[src/rtl/fetch_memory.sv]
// fetch_memory: word-organised instruction fetch memory with a load port.
// Define FETCH_MEM_PRELOAD_EN to power up holding the three-word boot program.
module fetch_memory #(
    parameter int DATA_W      = 32,
    parameter int ADDR_W      = 32,
    parameter int DEPTH       = 16,
    parameter int WAIT_CYCLES = 0
) (
    input  logic              clk,
    input  logic              rst,
    input  logic              req_valid,
    output logic              req_ready,
    input  logic [ADDR_W-1:0] req_addr,
    output logic              rsp_valid,
    input  logic              rsp_ready,
    output logic [DATA_W-1:0] rsp_data,
    output logic              rsp_err,
    input  logic              load_en,
    input  logic [ADDR_W-1:0] load_addr,
    input  logic [DATA_W-1:0] load_data
);

    localparam int OFF = $clog2(DATA_W / 8);
    localparam int IW  = $clog2(DEPTH);
    localparam logic [ADDR_W-1:0] LOW_MASK = ADDR_W'((1 << OFF) - 1);
    localparam logic [ADDR_W-1:0] DEPTH_A  = ADDR_W'(DEPTH);

`ifdef FETCH_MEM_PRELOAD_EN
    localparam bit PRELOAD = 1'b1;
`else
    localparam bit PRELOAD = 1'b0;
`endif

    typedef enum logic [1:0] {
        S_IDLE,
        S_WAIT,
        S_RESP
    } state_t;

    state_t state, state_n;

    logic [3:0]        cnt;
    logic [ADDR_W-1:0] addr_q;
    logic [DATA_W-1:0] mem [DEPTH];

    logic              accept;
    logic              rsp_load;
    logic [ADDR_W-1:0] rd_addr;
    logic [ADDR_W-1:0] rd_word;
    logic [ADDR_W-1:0] ld_word;
    logic              rd_ok;
    logic              ld_ok;
    logic [IW-1:0]     rd_idx;
    logic [IW-1:0]     ld_idx;

    // The array holds data XOR boot image, so a zeroed array reads back
    // as the boot program without needing an init file.
    function automatic logic [DATA_W-1:0] boot_word(input logic [IW-1:0] i);
        logic [31:0] w;
        w = '0;
        if (PRELOAD) begin
            if (int'(i) == 0)      w = 32'h003100B3;
            else if (int'(i) == 1) w = 32'h00308233;
            else if (int'(i) == 2) w = 32'h401202B3;
        end
        return DATA_W'(w);
    endfunction

    // In IDLE the live request address feeds the read for zero-wait entry.
    assign rd_addr = (state == S_IDLE) ? req_addr : addr_q;
    assign rd_word = rd_addr >> OFF;
    assign ld_word = load_addr >> OFF;
    assign rd_ok   = ~|(rd_addr & LOW_MASK) && (rd_word < DEPTH_A);
    assign ld_ok   = ~|(load_addr & LOW_MASK) && (ld_word < DEPTH_A);
    assign rd_idx  = rd_word[IW-1:0];
    assign ld_idx  = ld_word[IW-1:0];

    assign accept   = req_valid && (state == S_IDLE);
    assign rsp_load = (state_n == S_RESP) && (state != S_RESP);

    always_ff @(posedge clk or posedge rst) begin
        if (rst) begin
            state <= S_IDLE;
        end else begin
            state <= state_n;
        end
    end

    always_comb begin
        state_n = state;
        unique case (state)
            S_IDLE: begin
                if (accept) begin
                    state_n = (WAIT_CYCLES == 0) ? S_RESP : S_WAIT;
                end
            end
            S_WAIT: begin
                if (cnt == 4'd1) begin
                    state_n = S_RESP;
                end
            end
            S_RESP: begin
                if (rsp_ready) begin
                    state_n = S_IDLE;
                end
            end
            default: state_n = S_IDLE;
        endcase
    end

    always_comb begin
        req_ready = (state == S_IDLE) && !rst;
        rsp_valid = (state == S_RESP);
    end

    always_ff @(posedge clk or posedge rst) begin
        if (rst) begin
            addr_q   <= '0;
            cnt      <= '0;
            rsp_data <= '0;
            rsp_err  <= 1'b0;
        end else begin
            if (accept) begin
                addr_q <= req_addr;
                cnt    <= 4'(WAIT_CYCLES);
            end else if (state == S_WAIT) begin
                cnt <= cnt - 4'd1;
            end
            if (rsp_load) begin
                rsp_err  <= !rd_ok;
                rsp_data <= rd_ok ? (mem[rd_idx] ^ boot_word(rd_idx)) : '0;
            end
        end
    end

    // Nonblocking write gives read-before-write on a same-edge collision.
    always_ff @(posedge clk) begin
        if (load_en && ld_ok) begin
            mem[ld_idx] <= load_data ^ boot_word(ld_idx);
        end
    end

endmodule
[config.mk]
export PLATFORM = asap7
export DESIGN_NAME = fetch_memory
export DESIGN_NICKNAME = d
export VERILOG_FILES = /design/src/rtl/fetch_memory.sv
export SDC_FILE = /design/constraint.sdc
export NUM_CORES = 1
export LEC_CHECK = 0
export ABC_AREA = 1
export BUFFER_PORTS_ARGS = -buffer_cell BUFx2_ASAP7_75t_R
export CAP_MARGIN = 25
export CORE_ASPECT_RATIO = 2
export CORE_MARGIN = 2
export CORE_UTILIZATION = 35
export CORNER = WC
export DETAILED_ROUTE_END_ITERATION = 8
export GPL_TIMING_DRIVEN = 0
export PLACE_DENSITY = 0.51
export SETUP_SLACK_MARGIN = 2.0
export SYNTH_ARGS = -nofsm -noshare
export SYNTH_HDL_FRONTEND = slang
export SYNTH_SLANG_ARGS = --single-unit
[constraint.sdc]
# times in ps, capacitances in fF
create_clock -name clk -period 620 [get_ports clk]
set_input_delay 124 -clock clk [delete_from_list [all_inputs] [get_ports clk]]
set_output_delay 124 -clock clk [all_outputs]
set_load 2 [all_outputs]
==> Word-level counts from Yosys, hierarchy flattened <==
Memories as Yosys holds them, arrays and structs flattened.
Cells that the tools add are included.
{ "totals": {"regBits": 71, "mem_bits_rw": 512, "in_bits": 101, "output_inout_bits": 35, "elab_cells": 38, "memories": 1} }
{ "classes": {"n_addsub": 1, "n_lt_le_gt_ge": 2, "eq_ne": 5, "muxes": 10, "reduce_logical": 14} }
{ "memory_table": {"columns": ["name", "words", "width", "read_ports", "rd_clocked_by_memory_dff", "write_ports", "line", "rtl"], "rows": [
  ["mem", 16, 32, 1, 0, 1, "44", "logic [DATA_W-1:0] mem [DEPTH];"]
]} }
{ "op_table": {"columns": ["op", "count"], "rows": [
  ["two-way mux 32 bit", 2],
  ["< comparator 30 x 5 -> 1 bit, second input constant", 2],
  ["two-way mux 4 bit", 2],
  ["logical AND 1 bit", 6],
  ["two-way mux 2 bit", 3],
  ["one-hot mux 2 bit (3 select lines)", 1],
  ["== test 2 bit, second input constant", 2],
  ["== test 4 x 1 -> 1 bit, second input constant", 1],
  ["logical NOT 1 bit", 4],
  ["OR reduction 2 bit", 2],
  ["subtractor 4 x 1 -> 4 bit, second input constant", 1],
  ["== test 2 x 1 -> 1 bit, second input constant", 1],
  ["logical NOT 2 bit", 1],
  ["two-way mux 1 bit", 2],
  ["inequality test 2 bit, second input constant", 1],
  ["nonzero test 2 bit", 1]
]} }

==> Logic depth before layout (Yosys ltp) <==
Gate-level depths: netlist of the first run.
{ "depth": {"ltp_word": 6, "mapped_depth": 11, "depth_no_buf": 9} }

==> Worst setup path after synthesis of the first run <==
No wires, ideal clock.
{ "synth_path": {"path_type": "in2reg", "start": "in load_en", "end": "mem mem[0][0]", "setup_ps": 30.0, "arrival_ps": 464.7, "t_required_ps": 590.0, "slack_ps": 125.3, "stages": 10, "n_path_buf": 2, "cell_sequence": "INVx1 > OR3x1 > NOR2x1 > NAND2x2 > NOR2x1 > NAND2x1 > BUFx2 > BUFx2 > OAI21x1 > NAND2x1"} }
{ "synth_between": {"elab_chain_cells": 3} }
{ "synth_rtl": {"columns": ["element", "line", "rtl"], "rows": [
  ["start, declared", "18", "input logic load_en,"],
  ["logical AND 1 bit", "138", "if (load_en && ld_ok) begin"],
  ["two-way mux 1 bit", "138", null],
  ["two-way mux 1 bit (not written as such)", "139", "mem[ld_idx] <= load_data ^ boot_word(ld_idx);"],
  ["end, declared", "44", null]
]} }
No other way between the ends.

==> Worst setup path in the final report of the first run <==
{ "layout_path": {"start": "reg state[0]", "end": "reg rsp_data[18]"} }
{ "layout_between": {"elab_chain_cells": 6, "word_cells_on_any_way": 18, "cone_classes": "order compare (1); eq/ne (4); mux (6); reduce/logical (6); memory (1)"} }
{ "layout_rtl": {"columns": ["element", "line", "rtl"], "rows": [
  ["start, declared", "40", "state_t state, state_n;"],
  ["start signal, assigned", "85", "state <= state_n;"],
  ["parallel branches: the longest is 6 deep, another holds < comparator 30 x 5 -> 1 bit", null, null],
  ["end signal, assigned", "131", "rsp_data <= rd_ok ? (mem[rd_idx] ^ boot_word(rd_idx)) : '0;"],
  ["end, declared", "16", "output logic [DATA_W-1:0] rsp_data,"]
]} }
Several ways; the timed one is not identified.
A chain may end at the register's enable or synchronous reset.

==> results.cfg, run 1 <==
[outcome]
status = finished clean

[power]
p_int_w = 0.00141
power_density_mw_per_mm2 = 3580
seqPwrFrac_pct = 40.6
p_switching_w = 0.000710
combPwrFrac_pct = 22.7
p_sw_share_pct = 33.4
ir_worst_vdd_mv = 2.18
power_leakage_nw = 6310
clockPowerShare_pct = 36.7

[cts]
cts_max_level = 1
cts-buffers-inserted = 31
cts_tree = done
cts.clk_slew.worst_paths_ps = 26
clock_path_buffers = 3
clock-sinks = 583
clk_latency_ps = 130
cts_root_buf = BUFx16f

[grt]
overflow = 0
grt_max_degree = 32
grt_pass1_wl_mm = 25.8
grt_pass1_vias = 34000
grt_usage_pct = 11.6

[floorplan]
coreArea_mm2 = 0.00156
start_util_pct = 35.3
die_area_mm2 = 0.00192
die_h_um = 60.0
num_rows = 206
die_w_um = 32.0
ioPinCount = 136

[routing]
via_count = 38500
drc = 0
postRouteWirelength_mm = 19.2
detail_route.wl_per_cell_um = 3.79
drtPass1Iterations = 4
via_per_inst = 7.58
drt_iter0_markers = 424
ant_nets = 0

[synth]
syn-cell-area_um2 = 550
ys_ff_latch = 583
ys_seq_area_share_pct = 32.1
yosysUniqueCellTypes = 29
yosysMostFrequentCell = OAI21x1
syn_area_per_cell_um2 = 0.127
synthTopCellsByCount = OAI21x1 (867), NAND2x1 (677), INVx1 (569), NAND3x1 (514), DFFHQNx1 (512)
synth-async-reset-ratio_pct = 12.2
synth_area_leader_cell = DFFHQNx1
synth.top_cells.by_area = DFFHQNx1 (27%), OAI21x1 (18%), NAND3x1 (15%)
ys_dominant_reg_cell = DFFHQNx1
netlist_instances = 4325
yosys_warnings = 1
synth_top_area_share_pct = 27.2

[worst_setup_path]
critPathSlowestCell = DFFASRHQNx1
worstReg2RegStart = state[0]
worstPathRequired_ps = 712
cp_cell_sequence = BUFx2 > AND2x2 > NAND2x1 > NAND2x1 > BUFx3 > BUFx3 > BUFx4f > OAI21x1 > AOI21x1 > OAI21x1 > OAI21x1
cpMostUsedCell = OAI21x1
worst_setup_path_start_kind = flip-flop
worstSetupEndpointType = flip-flop
crit_fanout = 10
worstPathArrival_ps = 701
cp_slowest_stage_delay_ps = 80
path_delay_family = buffers and inverters
crit_type = reg -> reg
cp_num_buf_inv = 4
crit_start = state[0]

[sta]
worstMarginPinSlew_ps = 185
relSlewSlack_pct = 42.3
timing.fmax_ghz = 1.64
layout_min_cycle_time_ps = 609
slew_viol_final = 0
finalHoldViolCount = 0
setup_viol = 0
skew_ps = 17.1
min_period_over_period_pct = 98.3
rsz0062_at_grt = true

[final_layout]
antenna_cells = 0
fin_cells = 5081
areaGrowthSynthToFinish_pct = 8.07
fin_area_um2 = 594
nets = 4642
drive_above_1_share_pct = 14.2
postLayoutCoreUtil_pct = 38.2

[placed_design]
io_buffers = 103
dp_hpwl_mm = 15.2
gp_congestion = 0.623
placed_cells = 5016
postPlaceCellArea_um2 = 576

[job]
max_cap_violations = 0

[min_path]
worstHoldPathType = in -> async
[layer usage]
| layer | part of all wire [%] | wire (um) | vias to the layer above | global-route usage [%] |
|---|---|---|---|---|
| M1 | - | - | 14100 | - |
| M2 | 33 | 6430 | 22700 | 21.5 |
| M3 | 59 | 11400 | 1428 | 29.6 |
| M4 | 4.5 | 866 | 212 | 1.65 |
| M5 | 2.7 | 527 | 6 | 2.24 |
| M6 | 0 | 0 | 6 | 0 |
| M7 | 0.031 | 6 | - | 0 |
[sequential cells by signal, indices dropped and copies added, names as in the netlist]
name,count
rsp_err,1
cnt,4
addr_q,32
state,2
rsp_data,32
mem,512
[layout make-up]
type	instances	area [um^2]
Fill cell	7897	962
Clock inverter	16	1.55
Sequential cell	583	176
Clock buffer	41	15.0
Buffer	413	33.0
Tap cell	516	15.0
Timing Repair Buffer	113	8.81
Tie cell	71	3.11
Inverter	574	25.3
Multi-Input combinational cell	2754	316
[power groups by stage]
stage / logic [W] / registers (W) / clock network, W
floorplan: 0.000335 / 0.000891 / 0
global placement: 0.000473 / 0.000892 / 0
detailed placement: 0.000474 / 0.000892 / 0
CTS: 0.000477 / 0.000863 / 0.000783
global route: 0.000492 / 0.000862 / 0.000807
finish: 0.000483 / 0.000863 / 0.000780
[final timing paths]
| path | cells past startpoint | slack (ps) | to |
|---|---|---|---|
| setup / recovery | 11 | 11 | rsp_data[18] |
| hold / removal | 2 | 19 | addr_q[2] |
| setup reg to reg | 11 | 11 | rsp_data[18] |
| hold reg to reg | 1 | 88 | rsp_err |
| max in group asynchronous | 3 | 485 | rsp_data[28] |
| min in group clk | 2 | 29 | addr_q[1] |
[logic make-up (layout without fill, tap and decap cells)]
logic type,after synthesis,count (layout),share of synthesized area (%)
AOI/OAI and AO/OA,1167,1167,24.8
buffers and inverters,987,1157,10.5
DFF,583,583,32.1
other,1,71,0.00796
and+or+nand+nor,1587,1587,32.6
[cells in the final DEF, fill, tap and decap left out, types with 12 or more instances in the layout]
cell,count
OAI21x1,867
NAND2x1,675
INVx1,566
NAND3x1,514
DFFHQNx1,512
BUFx2,393
NOR2x1,323
AOI21x1,197
BUFx3,103
DFFASRHQNx1,71
TIEHIx1,71
NOR3x1,38
AO21x1,36
OA21x2,35
AOI211x1,32
BUFx24,29
BUFx4f,12
[through the flow]
step	worst slack (ps)	power [W]	TNS (ps)	hold slack, ps
global route	-3.20	0.00216	-3.20	10.4
finish	10.8	0.00213	0	19.0
CTS	1.19	0.00212	0	9.19
global placement	-111	0.00137	-12362	85.8
detailed placement	-58.8	0.00137	-5235	87.4
floorplan	125	0.00123	0	81.2
[timing repair]
| action | CTS | global route |
|---|---|---|
| hold buffers | 0 | 0 |
| pin swaps | 2 | 1 |
| setup buffers | 6 | 2 |
| endpoints found under the setup margin | 32 | 19 |
| gates resized for setup | 22 | 14 |
No activity file was read; power rests on OpenSTA's default activity.
==> run 2: changes to the inputs <==
- ABC_AREA: 1 -> 0
- PLACE_DENSITY: 0.51 -> 0.52
==> run 2 against run 1 <==
Net effect:
- non-clock buffer count fell by 64
- cell count down 31%
- via count fell by 21%
- sequential cell count did not move
- combinational power fell by 23%
- first-iteration DRC count increased by 66%
==> results.cfg, run 2 <==
[outcome]
status = finished clean

[synth]
synth-async-reset-ratio_pct = 12.2
ys_seq_area_share_pct = 43.6
yosysMostFrequentCell = NAND2x1
synth.top_cells.by_area = DFFHQNx1 (37%), OA21x2 (14%), NAND2x1 (12%)
netlist_instances = 2906
syn-cell-area_um2 = 404
synthTopCellsByCount = NAND2x1 (558), OA21x2 (548), DFFHQNx1 (512), BUFx2 (251), AND3x1 (175)
synth_top_area_share_pct = 36.9
synth_area_leader_cell = DFFHQNx1
yosysUniqueCellTypes = 34
ys_ff_latch = 583
syn_area_per_cell_um2 = 0.139
yosys_warnings = 1
ys_dominant_reg_cell = DFFHQNx1

[placed_design]
gp_congestion = 0.637
dp_hpwl_mm = 11.0
placed_cells = 3467
io_buffers = 135

[power]
power_density_mw_per_mm2 = 4470
ir_worst_vdd_mv = 2.54
power_leakage_nw = 5860

[worst_setup_path]
timing.rr.end = rsp_data[9]
worstSetupEndpointType = flip-flop
crit_fanout = 10
crit_type = reg -> reg
timing.reg2reg.setup_slack_ps = 8
worstReg2RegStart = state[1]
worstPathArrival_ps = 728
worstPathRequired_ps = 736
worst_setup_path_start_kind = flip-flop
r2r.worst_path.cells = 10

[cts]
cts-buffers-inserted = 30
clock_path_buffers = 3
cts_max_level = 1
cts_root_buf = BUFx16f
clock-sinks = 583
cts.clk_slew.worst_paths_ps = 23
cts_tree = done
clk_latency_ps = 130

[grt]
grt_usage_pct = 11.7
grt_pass1_wl_mm = 19.9
grt_max_degree = 32
grt_pass1_vias = 26700
overflow = 0

[final_layout]
final_cell_mix = NAND2x1 (557), OA21x2 (548), DFFHQNx1 (512), BUFx2 (329), AND3x1 (175)
fin_cells = 3530
reg.largest.list = mem x512, addr_q x32, rsp_data x32
postLayoutCoreUtil_pct = 39.1
multi_input_area_um2 = 196
drive_above_1_share_pct = 36.0
fill_cells = 5383
antenna_cells = 0
largest_reg_flops = 512
nets = 3253
largest-register = mem
regArea_um2 = 176
areaGrowthSynthToFinish_pct = 10.8
layout.cells.most_common = NAND2x1

[sta]
skew_ps = 14.6
layout_min_cycle_time_ps = 612
timing.fmax_ghz = 1.63
min_period_over_period_pct = 98.7
finalHoldViolCount = 0
rsz0062_at_grt = true
whs_ps = 34.7
relSlewSlack_pct = 57.0
slew_viol_final = 0
setup_viol = 0
worstMarginPinSlew_ps = 138

[min_path]
min_from = req_addr[14]
worstHoldPathType = in -> reg
worst_hold_path.num_cells = 2
holdPathEnd = addr_q[14]

[routing]
detail_route.wl_per_cell_um = 4.21
wl_m2_mm = 4.69
via_count = 30600
ant_nets = 0
wl_m4_mm = 1.31
drtPass1Iterations = 4
via_per_inst = 8.66
wl_m3_mm = 8.01
drc = 0
postRouteWirelength_mm = 14.9
drt_iter0_markers = 702

[job]
max_cap_violations = 0

[floorplan]
die_h_um = 52.1
start_util_pct = 35.3
ioPinCount = 136
coreArea_mm2 = 0.00115
die_area_mm2 = 0.00146
die_w_um = 28.0
num_rows = 177
## run 2: cells by family (layout without fill, tap and decap cells)
group	Yosys count	count (layout)	share of synthesized area (%)
and+or+nand+nor	964	964	21.5
DFF	583	583	43.6
AOI/OAI and AO/OA	904	904	26.9
buffers and inverters	453	653	8.01
xor gates and xnor gates	1	1	0.0396
other	1	71	0.0108
## run 2: repair_timing
action / 4_1_cts / 5_1_grt
pin swaps: 4 / 4
hold buffers: 1 / 0
endpoints found under the setup margin: 31 / 31
resized for setup: 95 / 25
hold endpoints to repair: 4 / 0
gates cloned: 0 / 1
setup buffers: 5 / 0
## run 2: cell type report
class	count	area share (%)
inverter	135	1.33
multi-input combinational	1869	43.7
tie	71	0.693
sequential	583	39.3
buffer	318	6.45
clock buffer	48	3.49
timing repair buffer	144	2.45
clock inverter	8	0.202
tap	354	2.30
## run 2: metrics by stage
step	area [um^2]	worst slack [ps]	setup TNS [ps]	total power, W
2_1_floorplan	408	13.1	0	0.00112
3_3_place_gp	428	-81.3	-26007	0.00124
3_5_place_dp	428	-80.7	-27529	0.00125
4_1_cts	447	2.79	0	0.00200
5_1_grt	448	1.61	0	0.00204
6_report	448	8.17	0	0.00200
## run 2: worst max path at each step
stage,startpoint,to,slack (ps),cells past startpoint
after global routing,state[0],rsp_data[4],2,11
after global placement,load_addr[12],mem[12][25],-81,9
after detailed placement,load_addr[12],mem[12][26],-81,9
after floorplan,load_addr[12],mem[4][10],13,9
after CTS,state[1],rsp_data[13],3,11
final,state[1],rsp_data[9],8,10
## run 2: metal layers
layer | vias to the layer above | share of wire, % | global-route usage, %
M1 | 10500 | - | -
M2 | 17700 | 32 | 22.1
M3 | 2010 | 54 | 27.0
M4 | 283 | 8.8 | 2.63
M5 | 7 | 5.5 | 4.29
M6 | 5 | 0.11 | 0.0875
M7 | - | 0.081 | 0.0565
## run 2: worst max-delay path: stages (launching register included)
cell         delay (ps)
DFFASRHQNx1          95
BUFx6f               39
NAND2x2              30
OR2x2                50
AO221x1              47
BUFx2                45
BUFx2                80
AOI211x1             37
OR5x1                86
AO32x1               50
BUFx2                30
## run 2: report_power, final
part	total, W	internal [W]	switching [W]
Sequential	0.000869	0.000858	0.00000851
Combinational	0.000374	0.000125	0.000245
Clock	0.000761	0.000444	0.000316
